**src/rtl/rect_flip_sequencer.sv**
```systemverilog
// Command sequencer for the rectangle-flip controller: sweeps every rectangle
// (r1<r2, c1<c2) of a ROWS x COLS matrix for a programmable number of passes.
module rect_flip_sequencer #(
  parameter int unsigned ROWS    = 4,
  parameter int unsigned COLS    = 4,
  parameter int unsigned IDX_W   = 2,
  parameter int unsigned TIMEOUT = 255
) (
  input  logic             clk,
  input  logic             rst_n,
  input  logic             go,
  input  logic [7:0]       base_addr_in,
  input  logic [3:0]       passes,
  output logic             flip_start,
  output logic [7:0]       flip_base_addr,
  output logic [IDX_W-1:0] r1,
  output logic [IDX_W-1:0] r2,
  output logic [IDX_W-1:0] c1,
  output logic [IDX_W-1:0] c2,
  input  logic             flip_done,
  output logic             busy,
  output logic             all_done,
  output logic             error,
  output logic [9:0]       flip_count
);

  localparam int unsigned WdW = (TIMEOUT > 1) ? $clog2(TIMEOUT) : 1;

  localparam logic [WdW-1:0]   WdLast  = WdW'(TIMEOUT - 1);
  localparam logic [IDX_W-1:0] RowMax  = IDX_W'(ROWS - 1);
  localparam logic [IDX_W-1:0] RowMax2 = IDX_W'(ROWS - 2);
  localparam logic [IDX_W-1:0] ColMax  = IDX_W'(COLS - 1);
  localparam logic [IDX_W-1:0] ColMax2 = IDX_W'(COLS - 2);
  localparam logic [IDX_W-1:0] Idx0    = IDX_W'(0);
  localparam logic [IDX_W-1:0] Idx1    = IDX_W'(1);
  localparam logic [IDX_W-1:0] Idx2    = IDX_W'(2);

  typedef enum logic [2:0] {
    StIdle,
    StIssue,
    StWait,
    StAdvance,
    StFinish,
    StErr
  } state_e;

  state_e state_q, state_d;

  logic [7:0]       base_q, base_d;
  logic [3:0]       passes_q, passes_d;
  logic [3:0]       pass_cnt_q, pass_cnt_d;
  logic [WdW-1:0]   wd_q, wd_d;
  logic [9:0]       cnt_q, cnt_d;
  logic [IDX_W-1:0] r1_q, r1_d, r2_q, r2_d, c1_q, c1_d, c2_q, c2_d;

  logic [IDX_W-1:0] nr1, nr2, nc1, nc2;
  logic             pass_wrap;
  logic [3:0]       pass_inc;
  logic             go_ok;

  assign go_ok    = go && ((state_q == StIdle) || (state_q == StErr));
  assign pass_inc = pass_cnt_q + 4'd1;

  // Successor rectangle in lexicographic order, c2 innermost.
  always_comb begin
    nr1       = r1_q;
    nr2       = r2_q;
    nc1       = c1_q;
    nc2       = c2_q;
    pass_wrap = 1'b0;
    if (c2_q < ColMax) begin
      nc2 = c2_q + Idx1;
    end else if (c1_q < ColMax2) begin
      nc1 = c1_q + Idx1;
      nc2 = c1_q + Idx2;
    end else if (r2_q < RowMax) begin
      nr2 = r2_q + Idx1;
      nc1 = Idx0;
      nc2 = Idx1;
    end else if (r1_q < RowMax2) begin
      nr1 = r1_q + Idx1;
      nr2 = r1_q + Idx2;
      nc1 = Idx0;
      nc2 = Idx1;
    end else begin
      nr1       = Idx0;
      nr2       = Idx1;
      nc1       = Idx0;
      nc2       = Idx1;
      pass_wrap = 1'b1;
    end
  end

  always_ff @(posedge clk or negedge rst_n) begin
    if (!rst_n) begin
      state_q <= StIdle;
    end else begin
      state_q <= state_d;
    end
  end

  always_comb begin
    state_d = state_q;
    unique case (state_q)
      StIdle, StErr: begin
        if (go) state_d = (passes == 4'd0) ? StFinish : StIssue;
      end
      StIssue: state_d = StWait;
      StWait: begin
        if (flip_done)         state_d = StAdvance;
        else if (wd_q == WdLast) state_d = StErr;
      end
      StAdvance: begin
        state_d = (pass_wrap && (pass_inc == passes_q)) ? StFinish : StIssue;
      end
      StFinish: state_d = StIdle;
      default:  state_d = StIdle;
    endcase
  end

  always_comb begin
    base_d     = base_q;
    passes_d   = passes_q;
    pass_cnt_d = pass_cnt_q;
    wd_d       = wd_q;
    cnt_d      = cnt_q;
    r1_d       = r1_q;
    r2_d       = r2_q;
    c1_d       = c1_q;
    c2_d       = c2_q;
    if (go_ok) begin
      base_d     = base_addr_in;
      passes_d   = passes;
      pass_cnt_d = 4'd0;
      cnt_d      = 10'd0;
      r1_d       = Idx0;
      r2_d       = Idx1;
      c1_d       = Idx0;
      c2_d       = Idx1;
    end
    unique case (state_q)
      StIssue: wd_d = '0;
      StWait: begin
        if (flip_done) cnt_d = cnt_q + 10'd1;
        else           wd_d  = wd_q + WdW'(1);
      end
      StAdvance: begin
        r1_d = nr1;
        r2_d = nr2;
        c1_d = nc1;
        c2_d = nc2;
        if (pass_wrap) pass_cnt_d = pass_inc;
      end
      default: ;
    endcase
  end

  always_ff @(posedge clk or negedge rst_n) begin
    if (!rst_n) begin
      base_q     <= 8'd0;
      passes_q   <= 4'd0;
      pass_cnt_q <= 4'd0;
      wd_q       <= '0;
      cnt_q      <= 10'd0;
      r1_q       <= Idx0;
      r2_q       <= Idx1;
      c1_q       <= Idx0;
      c2_q       <= Idx1;
    end else begin
      base_q     <= base_d;
      passes_q   <= passes_d;
      pass_cnt_q <= pass_cnt_d;
      wd_q       <= wd_d;
      cnt_q      <= cnt_d;
      r1_q       <= r1_d;
      r2_q       <= r2_d;
      c1_q       <= c1_d;
      c2_q       <= c2_d;
    end
  end

  always_comb begin
    flip_start = (state_q == StIssue);
    busy       = (state_q == StIssue) || (state_q == StWait) || (state_q == StAdvance);
    all_done   = (state_q == StFinish);
    error      = (state_q == StErr);
  end

  assign flip_base_addr = base_q;
  assign flip_count     = cnt_q;
  assign r1             = r1_q;
  assign r2             = r2_q;
  assign c1             = c1_q;
  assign c2             = c2_q;

endmodule

```
**config.mk**
```make
export PLATFORM = ihp-sg13g2
export DESIGN_NAME = rect_flip_sequencer
export DESIGN_NICKNAME = d
export VERILOG_FILES = /design/src/rtl/rect_flip_sequencer.sv
export SDC_FILE = /design/constraint.sdc
export NUM_CORES = 1
export LEC_CHECK = 0
export ABC_AREA = 1
export BUFFER_PORTS_ARGS = -buffer_cell sg13g2_buf_2
export CORE_MARGIN = 20
export CORE_UTILIZATION = 55
export CTS_CLUSTER_DIAMETER = 50
export DETAILED_ROUTE_END_ITERATION = 10
export PLACE_DENSITY = 0.81
export SLEW_MARGIN = 20
export SYNTH_ARGS = -nofsm -noshare
export SYNTH_HDL_FRONTEND = slang
export SYNTH_SLANG_ARGS = --single-unit
```
**constraint.sdc**
```tcl
create_clock -name clk -period 1.5 [get_ports clk]
set_clock_uncertainty 0.15 [all_clocks]
set_input_delay 0.45 -clock clk [delete_from_list [all_inputs] [get_ports clk]]
set_output_delay 0.45 -clock clk [all_outputs]
set_load 0.01 [all_outputs]
```
# == Word-level counts from Yosys, hierarchy flattened ==
# Index checks and enable logic that the tools add are counted.
# classes
reduce_logical,15
add_sub_neg,9
mux,36
n_eq_ne,13
order_cmp,4
# op_table
operator,n
2-to-1 mux 2 bit,18
2-to-1 mux 10 bit,3
case mux 8 bit (2 select lines),1
2-to-1 mux 3 bit,5
2-to-1 mux 4 bit,3
case mux 3 bit (4 select lines),1
"adder 10 x 1 -> 10 bit, second input constant",1
"!= test 2 bit, second input constant",5
"adder 2 x 1 -> 2 bit, second input constant",4
"adder 8 x 1 -> 8 bit, second input constant",1
"equality test 8 bit, second input constant",1
"less-than comparator 2 bit, second input constant",4
2-to-1 mux 8 bit,1
"equality test 3 x 2 -> 1 bit, second input constant",2
"equality test 3 bit, second input constant",2
AND reduction 2 bit,3
"adder 2 bit, second input constant",2
"adder 4 x 1 -> 4 bit, second input constant",1
equality test 4 bit,1
logical NOT 4 bit,1
2-to-1 mux 1 bit,4
AND reduction 4 bit,1
nonzero test 2 bit,2
"equality test 3 x 1 -> 1 bit, second input constant",1
6 further kinds,9
# word_totals
output_inout_bits,30
reg_bits,45
elab_cells,87
inputBits,16

# == Depth between registers and ports, before layout ==
# Gate-level depths: netlist of run 1.
# logic_depth
ltp_word,8
ltp_mapped,10
depth_no_buf,10

# == Worst setup path before layout of run 1 ==
# OpenSTA, ideal clock, no wires.
# synth_path
path_type,input to register
start,input port flip_done
end,register cnt_q[4] (netlist: flip_count[4])
arrival_ns,0.938
setup_ns,0.118
path_slack_ns,0.294
path_buffers,0
cell_stages,8
required_time_ns,1.232
path_cell_list,nand2_2 -> inv_1 -> nand2_1 -> nor2b_2 -> and2_1 -> nand2_1 -> nand2_1 -> nor2_1
# synth_via
elab_chain_len,2
# synth_rtl
element,line,source
start: declaration,20,"input logic flip_done,"
2-to-1 mux 10 bit,144,if (flip_done) cnt_d = cnt_q + 10'd1;
2-to-1 mux 10 bit,141,unique case (state_q)
net cnt_d[4],53,"logic [9:0] cnt_q, cnt_d;"
end signal: assignment,174,cnt_q <= cnt_d;
end: declaration,53,
# The timed path passes the listed nets, and every way through them passes these cells.
# A chain may end at the register's enable or synchronous reset.

# == Worst setup path after layout of run 1 ==
# layout_path
start,register state_q[2]
end,output port all_done
# layout_via
elab_chain_len,1
# layout_rtl
element,line,source
start: declaration,47,"state_e state_q, state_d;"
start signal: assignment,96,state_q <= StIdle;
start signal: assignment,98,state_q <= state_d;
equality test 3 bit,185,all_done = (state_q == StFinish);
end: declaration,22,"output logic all_done,"
# Every way passes these cells.

==> results of run 1 <==
flip-flops by register name, summed over array words and instances (netlist names):
name	flops
pass_cnt_q	4
wd_q	8
flip_count	10
c1	2
passes_q	4
flip_base_addr	8
state_q	3
c2	2
r1	2
r2	2
metal layers:
metal	part of all wire, %	wire [um]	track usage, %
Metal3	44	3067	9.937
Metal2	54	3740	15.42
Metal4	1.5	103	0
Metal5	0	0	0
cells in the final DEF, fill, tap and decap left out, types with 11 or more instances in the layout:
master	Yosys	layout
nor2_1	20	20
buf_2	1	45
nand3_1	13	13
o21ai_1	23	23
buf_4	0	11
dfrbpq_1	45	45
buf_1	1	12
a21oi_1	13	13
nand2_1	55	55
inv_1	41	44
metrics by stage:
| stage | hold WS (ns) | instance area [sq um] | cells |
|---|---|---|---|
| final | 0.1520 | 4750 | 333 |
| after CTS | 0.1515 | 4750 | 333 |
| after global routing | 0.1751 | 4750 | 333 |
| after detailed placement | 0.1376 | 4603 | 321 |
| after floorplan | 0.1207 | 4072 | 263 |
| after global placement | 0.1366 | 4603 | 321 |
cells by family (layout without fill, tap and decap cells):
group / Yosys count / after routing
flip-flops: 45 / 45
XOR/XNOR: 4 / 4
buffers and inverters: 44 / 114
multiplexers: 9 / 9
AND/OR/NAND/NOR: 122 / 122
AO/OA/AOI/OAI: 39 / 39
path summary, 6_finish.rpt:
path	startpoint	to	slack (ns)	depth (start not counted)
min reg2reg	c2[0]	c2[0]	0.15	1
max in group asynchronous	rst_n	passes_q[0]	0.58	3
min	c2[0]	c2[0]	0.15	1
min in group asynchronous	rst_n	flip_base_addr[5]	0.32	1
max	state_q[2]	all_done	0.13	3
max reg2reg	state_q[2]	flip_count[4]	0.13	9
worst reg2reg max path, stage delays in order (launching register included):
cell	delay, ns
dfrbpq_1	0.25
nor3_2	0.20
nand2_2	0.15
inv_1	0.07
nand2_1	0.09
nor2b_2	0.09
and2_1	0.13
nand2_1	0.05
nand2_1	0.04
nor2_1	0.03
area by class of cell:
class / count / share of cell area (%)
clock buffer: 9 / 2.750
clock inverter: 3 / 0.3438
inverter: 42 / 4.927
multi-input combinational: 174 / 34.03
sequential: 45 / 46.41
timing repair buffer: 60 / 11.54
report_power, final:
part | internal [mW] | switching (mW)
Sequential | 2.09 | 0.158
Combinational | 0.466 | 0.596
Clock | 0.226 | 0.259
Total | 2.78 | 1.01
==> metrics.md, run 1 <==
| Metric | Value |
|---|---|
| Worst-Skew Late Latency | `0.23 ns` |
| CORE AREA | `7105 sq um` |
| Die ar. | `15,890 sq um` |
| Pwr per Cell Area | `798.1 nW/um^2` |
| Share of Yosys cell area claimed by the top area cell type | `54.14%` |
| Final-report hold violation count | `0` |
| Crit-path cells | `inv_1 > nor3_1 > buf_2` |
| Routed wire length | `6911 um` |
| Setup Crit Path Kind | `reg -> out` |
| DRC violation count after routing | `0` |
| Die height | `126.0 um` |
| Multi-input combinational cell area | `1617 sq um` |
| Warnings, synthesis | `1` |
| Num CTS Buffers | `9` |
| Total GRT Usage | `6.169%` |
| Sequential share of the synthesized area | `54.14%` |
| Layout cell share with drive strength beyond 1 | `21.32%` |
| Via/cell ratio | `5.520` |
| Clock sink total | `45` |
| Total gr overflow | `0` |
| DRT iter0 DRCs | `81` |
| Largest stage delay, worst path | `0.28 ns` |
| Bufs on Longest Clock Path | `2` |
| Final Util | `66.85%` |
| Worst path required time | `0.90 ns` |
| Initial antenna violation count | `0` |
| Min-Delay Path Class | `reg -> reg` |
| Setup TNS after final layout | `0 ns` |
| Worst path slowest cell | `dfrbpq_1` |
| Most frequent cell after synthesis | `nand2_1` |
| Fin. max-slew vios | `0` |
| Post-CTS setup buffers | `0` |
| CTS tree | `built` |
| Max-fanout violation count | `0` |
| Largest net degree at the start of global routing | `9` |
| Synth unique cells | `25` |
| WP buf/inv | `2` |
| # setup viols final | `0` |
| Number of global-route vias before repair | `1,821` |
| Final min period | `1.375 ns` |
| Worst setup SP type | `flip-flop` |
| Total Nets Final | `348` |
| Area grow syn2layout | `16.67%` |
| Delay-heaviest family, CP | `flip-flops` |
| Routed length per instance | `20.75 um` |
| Storage element area | `2205 sq um` |
| VDD IR max | `0.006695 V` |
| Worst rel slew slack | `91.55%` |
| Commonest cells post-synth | `nand2_1, dfrbpq_1, inv_1` |
| H-Tree Depth | `3` |
| Max frequency | `727.4 MHz` |
| GP Congestion | `0.5033` |
| Ys flop type | `dfrbpq_1` |
| Leakage | `174.9 nW` |
| Tapcells | `0` |
| Fillers | `347` |
| Setup ws final | `0.1252 ns` |
| Root buf cell | `buf_4` |
| Mapped Area | `4072 sq um` |
| Outcome | `finished, final reports clean` |
| CP arrival | `0.77 ns` |
| N_diodes | `0` |
| Post-synthesis simple-gate area fraction | `25.27%` |
| Clock transition at path regs | `0.04 ns` |
| Max-cap viol count | `0` |
| First-pass GRT wire length | `10,840 um` |
| Post_cts resized | `0` |
| Starting Density | `57.30%` |
| Drt first pass iters | `4` |
| Crit. End Element | `output pin` |
| Post-synthesis xor/xnor area fraction | `1.426%` |
| Dpl hpwl | `5473 um` |
| RSZ-0062 raised after global routing | `no` |
| Pwr Total | `3.791 mW` |
| Complex-gate fraction of the synthesized area | `9.001%` |
| Max FO, Critical Path | `7` |
| Main combinational cell family by area after synthesis | `simple AND/OR/NAND/NOR gates` |
| Largest cells by area after synthesis | `dfrbpq_1, nand2_1, inv_1` |
| # hold bufs at CTS | `0` |
| Syn Area/Cell | `15.48 sq um` |
| Worst-Margin Slew | `0.2118 ns` |
| I/O pins | `46` |
| Post-synthesis mux area share | `4.011%` |
| Std-Cell Rows | `22` |
| DIE WIDTH | `126.0 um` |
| Area leader, netlist | `dfrbpq_1` |
| Remaining antenna violation count | `0` |
| Syn Nets | `279` |
| Post-Synthesis Cells | `263` |
| Via count | `1,838` |
| IO buf count | `45` |
| Pre-CTS WS | `0.1191 ns` |
| Tcrit/Tclk final | `91.65%` |
| #FFs+latches synth | `45` |
No activity file was read; power rests on OpenSTA's default activity.
==> inputs of run 2 (changes only) <==
Settings changed: CORE_UTILIZATION 55 to 40, PLACE_DENSITY 0.81 to default.
Clock period 1.5 ns to 1.3 ns, I/O delays scaled along.
==> run 2 against run 1 <==
- die area is 25% higher
- sequential share of layout area fell by 1.3 points
- count of clock-buffer cells in the layout unchanged
- largest cell class unchanged
- register-to-register slack got worse by 0.04 ns
- hold slack worse by 0.0026 ns
- combinational power up 26%
- global-route usage shrank 0.91 points
- largest power group unchanged
- worst setup slack worse by 0.084 ns
- critical endpoint is now flip_start
==> metrics.md, run 2 (synthesis results as in run 1) <==
| Metric | Value |
|---|---|
| Crit-path cells | `nand2_2 > nor2_2 > buf_2` |
| Max-fanout violation count | `0` |
| Final hold slack | `0.1495 ns` |
| CP arrival | `0.72 ns` |
| Setup ws final | `0.04074 ns` |
| Total Nets Final | `364` |
| Total gr overflow | `0` |
| Tcrit/Tclk final | `96.87%` |
| Total GRT Usage | `5.259%` |
| Fin. max-slew vios | `0` |
| Worst-Margin Slew | `0.1824 ns` |
| Max frequency | `794.1 MHz` |
| Remaining antenna violation count | `0` |
| Routed wire length | `7253 um` |
| Dpl hpwl | `5752 um` |
| Bufs on Longest Clock Path | `2` |
| Layout cell share with drive strength beyond 1 | `23.78%` |
| Clock sink total | `45` |
| # setup viols final | `0` |
| Drt first pass iters | `4` |
| Max FO, Critical Path | `5` |
| Most frequent cells in the layout | `nand2_1, buf_2, inv_1` |
| Hold depth | `1` |
| # hold bufs at CTS | `0` |
| Outcome | `finished, final reports clean` |
| I/O pins | `46` |
| Max-cap viol count | `0` |
| GP Congestion | `0.4921` |
| DIE WIDTH | `140.9 um` |
| Starting Density | `42.95%` |
| Root buf cell | `buf_4` |
| Commonest non-fill, non-tap cell in the layout | `nand2_1` |
| Initial antenna violation count | `0` |
| Comb power frac | `29.8%` |
| Worst r2r path cells | `9` |
| Worst Hold End | `wd_q[7]` |
| Die ar. | `19,850 sq um` |
| Worst path required time | `0.76 ns` |
| Worst rel slew slack | `92.73%` |
| Final min period | `1.259 ns` |
| Crit. End Element | `output pin` |
| CTS tree | `built` |
| RSZ-0062 raised after global routing | `yes` |
| Worst-Skew Late Latency | `0.23 ns` |
| Num CTS Buffers | `9` |
| Pre-CTS WS | `0.02495 ns` |
| Pwr per Cell Area | `918.5 nW/um^2` |
| Setup TNS after final layout | `0 ns` |
| CORE AREA | `9480 sq um` |
| Via/cell ratio | `5.410` |
| VDD IR max | `0.006097 V` |
| Std-Cell Rows | `25` |
| Worst path slowest cell | `dfrbpq_2` |
| Reg-to-Reg End | `flip_count[4]` |
| Tapcells | `0` |
| First-pass GRT wire length | `11,530 um` |
| Setup Crit Path Kind | `reg -> out` |
| Die height | `140.9 um` |
| Max FFs per register | `10` |
| P_int | `3.301 mW` |
| Worst setup SP type | `flip-flop` |
| H-Tree Depth | `3` |
| Psw | `1.203 mW` |
| Non-Filler Instances | `349` |
| Clock transition at path regs | `0.05 ns` |
| Final-report hold violation count | `0` |
| Number of global-route vias before repair | `1,915` |
| Largest stage delay, worst path | `0.23 ns` |
| FF-to-FF Start | `state_q[2]` |
| IO buf count | `45` |
| Sw Ratio | `26.70%` |
| DRT iter0 DRCs | `53` |
| Inst Count DP | `328` |
| Leakage | `307.4 nW` |
| Largest net degree at the start of global routing | `9` |
| Sequential share of power | `57.7%` |
| Clock group share of total power | `12.5%` |
| R2r setup slk | `0.09 ns` |
| Hold path startpoint | `wd_q[7]` |
| Routed length per instance | `20.78 um` |
| N_diodes | `0` |
| Area grow syn2layout | `20.45%` |
| DRC violation count after routing | `0` |
| Via count | `1,888` |
| Min-Delay Path Class | `reg -> reg` |
[run 2: changes by cell type in the layout (fill, tap and decap cells not counted), sizes merged]
cell  delta
buf     +16
[run 2: worst max-delay path by stage]
| stage | start | endpoint | slack (ns) | depth (start not counted) |
|---|---|---|---|---|
| floorplan | state_q[2] | flip_count[4] | 0.13 | 9 |
| global placement | flip_done | flip_count[2] | 0.05 | 8 |
| detailed placement | flip_done | flip_count[4] | 0.02 | 9 |
| CTS | state_q[2] | all_done | 0.01 | 3 |
| global route | state_q[0] | flip_start | -0.01 | 3 |
| finish | state_q[0] | flip_start | 0.04 | 3 |
[run 2: final cells by class]
class | instances | area [sq um]
flip-flops and latches | 45 | 2210
clock buffers | 9 | 130.6
multi-input cells | 174 | 1628
clock inverters | 3 | 16.33
inverters | 42 | 235.9
repair buffers | 76 | 684.0
fillers | 557 | 4576
[run 2: what timing repair did]
| action | in CTS | in global routing |
|---|---|---|
| endpoints found under the hold margin | 0 | 0 |
| endpoints found under the setup margin | 3 | 16 |
| setup buffers | 0 | 10 |
| resized for setup | 4 | 2 |
| pin swaps | 0 | 6 |
[run 2: worst max-delay path, delay by kind of cell (launching register included)]
kind,cells,cell delay (ns)
buffers and inverters,1,0.09
and+or+nand+nor,2,0.16
DFF,1,0.23
[run 2: stage by stage]
step / cell area [sq um] / utilization, % / power [mW]
5_1_grt: 4904 / 51.73 / 4.770
3_3_place_gp: 4667 / 49.22 / 3.885
3_5_place_dp: 4667 / 49.22 / 3.905
2_1_floorplan: 4072 / - / 3.347
6_report: 4904 / 51.73 / 4.505
4_1_cts: 4815 / 50.79 / 4.476
[run 2: power groups by stage]
stage,registers (mW),logic (mW),clock network [mW]
floorplan,2.62,0.726,0
global placement,2.61,1.28,0
detailed placement,2.62,1.29,0
CTS,2.60,1.30,0.580
global route,2.63,1.51,0.634
finish,2.60,1.34,0.562
[run 2: routing by layer]
metal | share of wire [%] | vias to the layer above | track usage (%) | routed length, um
Metal1 | - | 1052 | - | -
Metal2 | 52 | 817 | 12.63 | 3780
Metal3 | 47 | 19 | 8.852 | 3383
Metal4 | 1.2 | 0 | 0 | 89
Metal5 | 0 | - | 0 | 0
==> inputs of run 3 (changes only) <==
Clock period 1.3 ns to 1.5 ns, I/O delays scaled along.
==> run 3 against run 2 <==
- count of clock-buffer cells in the layout unchanged
- hold slack got worse by 0.0020 ns
- global-route usage decreased by 0.17 points
- final area decreased by 3.0%
- clock power decreased by 13%
- worst setup slack improved by 0.082 ns
- critical path depth unchanged
- cell count decreased by 4.3%
- critical path type unchanged
==> metrics.md, run 3 (synthesis results as in run 1) <==
| Metric | Value |
|---|---|
| Routed wire length | `7021 um` |
| DRC violation count after routing | `0` |
| Max-fanout violation count | `0` |
| # hold bufs at CTS | `0` |
| Worst-Skew Late Latency | `0.23 ns` |
| Inst Count DP | `322` |
| Clock sink total | `45` |
| CTS tree | `built` |
| Total gr overflow | `0` |
| Max-cap viol count | `0` |
| Outcome | `finished, final reports clean` |
| N_diodes | `0` |
| Crit-path cells | `nand2_2 > nor2_1 > buf_2` |
| Tcrit/Tclk final | `91.85%` |
| Commonest non-fill, non-tap cell in the layout | `nand2_1` |
| H-Tree Depth | `3` |
| Worst path required time | `0.90 ns` |
| Final-report hold violation count | `0` |
| WP buf/inv | `1` |
| Tapcells | `0` |
| Max FFs per register | `10` |
| Delay-heaviest family, CP | `flip-flops` |
| Worst-Margin Slew | `0.2150 ns` |
| Worst rel slew slack | `91.43%` |
| # setup viols final | `0` |
| Post-CTS setup buffers | `0` |
| Number of global-route vias before repair | `1,901` |
| IO buf count | `45` |
| Clock transition at path regs | `0.04 ns` |
| I/O pins | `46` |
| Pwr per Cell Area | `797.3 nW/um^2` |
| Worst setup SP type | `flip-flop` |
| RSZ-0062 raised after global routing | `no` |
| Num CTS Buffers | `9` |
| Starting Density | `42.95%` |
| CORE AREA | `9480 sq um` |
| Total Nets Final | `349` |
| Via/cell ratio | `5.485` |
| Initial antenna violation count | `0` |
| Routed length per instance | `21.02 um` |
| Non-Filler Instances | `334` |
| Setup Crit Path Kind | `reg -> out` |
| Hold depth | `1` |
| First-pass GRT wire length | `11,080 um` |
| GP Congestion | `0.4934` |
| Final min period | `1.378 ns` |
| DIE WIDTH | `140.9 um` |
| VDD IR max | `0.008260 V` |
| Root buf cell | `buf_4` |
| Worst r2r path cells | `10` |
| Layout cell share with drive strength beyond 1 | `22.16%` |
| Largest net degree at the start of global routing | `9` |
| Dpl cell area | `4609 sq um` |
| Std-Cell Rows | `25` |
| Area grow syn2layout | `16.84%` |
| Dpl hpwl | `5545 um` |
| Leakage | `313.9 nW` |
| Max frequency | `725.8 MHz` |
| DRT iter0 DRCs | `61` |
| Die height | `140.9 um` |
| Worst path slowest cell | `dfrbpq_1` |
| Post-route cell area | `4757 sq um` |
| Die ar. | `19,850 sq um` |
| Setup TNS after final layout | `0 ns` |
| Total GRT Usage | `5.090%` |
| Most frequent cells in the layout | `nand2_1, buf_2, inv_1, dfrbpq_1, o21ai_1` |
| Bufs on Longest Clock Path | `2` |
| Largest stage delay, worst path | `0.23 ns` |
| Crit. End Element | `output pin` |
| Crit path depth | `3` |
| Remaining antenna violation count | `0` |
| Via count | `1,832` |
| Fin. max-slew vios | `0` |
| Min-Delay Path Class | `reg -> reg` |
| Drt first pass iters | `4` |
| Max FO, Critical Path | `5` |
| CP arrival | `0.78 ns` |
run 3: worst paths after layout:
path,startpoint,to,slack [ns]
max in group asynchronous,rst_n,passes_q[0],0.61
setup / recovery,state_q[0],flip_start,0.12
hold reg to reg,c2[0],c2[0],0.15
min in group asynchronous,rst_n,pass_cnt_q[1],0.31
hold / removal,c2[0],c2[0],0.15
setup reg to reg,state_q[1],flip_count[4],0.17
run 3: metal layers:
layer,up-vias,wire length [um],track usage [%]
Metal3,14,3234,8.530
Metal4,0,82,0
Metal1,1017,-,-
Metal5,-,0,0
Metal2,801,3703,12.27
run 3: power breakdown:
part	internal, mW	switching [mW]
logic	0.475	0.589
clock network	0.226	0.262
registers	2.09	0.153
total	2.79	1.00
run 3: repair_timing:
| item | 4_1_cts | 5_1_grt |
|---|---|---|
| hold endpoints to repair | 0 | 0 |
| endpoints found under the setup margin | 0 | 1 |
| gates resized for setup | 0 | 1 |
run 3: cell type report:
cell class / count / area, sq um
Sequential cell: 45 / 2206
Inverter: 42 / 234.1
Multi-Input combinational cell: 174 / 1617
Clock buffer: 9 / 130.6
Timing Repair Buffer: 61 / 553.4
Clock inverter: 3 / 16.33
Fill cell: 570 / 4723
run 3: through the flow:
stage	power (mW)	worst slack [ns]	util [%]	hold slack, ns
finish	3.793	0.1223	50.18	0.1474
global route	4.010	0.04378	50.18	0.1653
CTS	3.827	0.09130	50.16	0.1522
floorplan	2.900	0.2936	-	0.1207
detailed placement	3.334	0.1196	48.61	0.1391
global placement	3.317	0.1513	48.61	0.1362
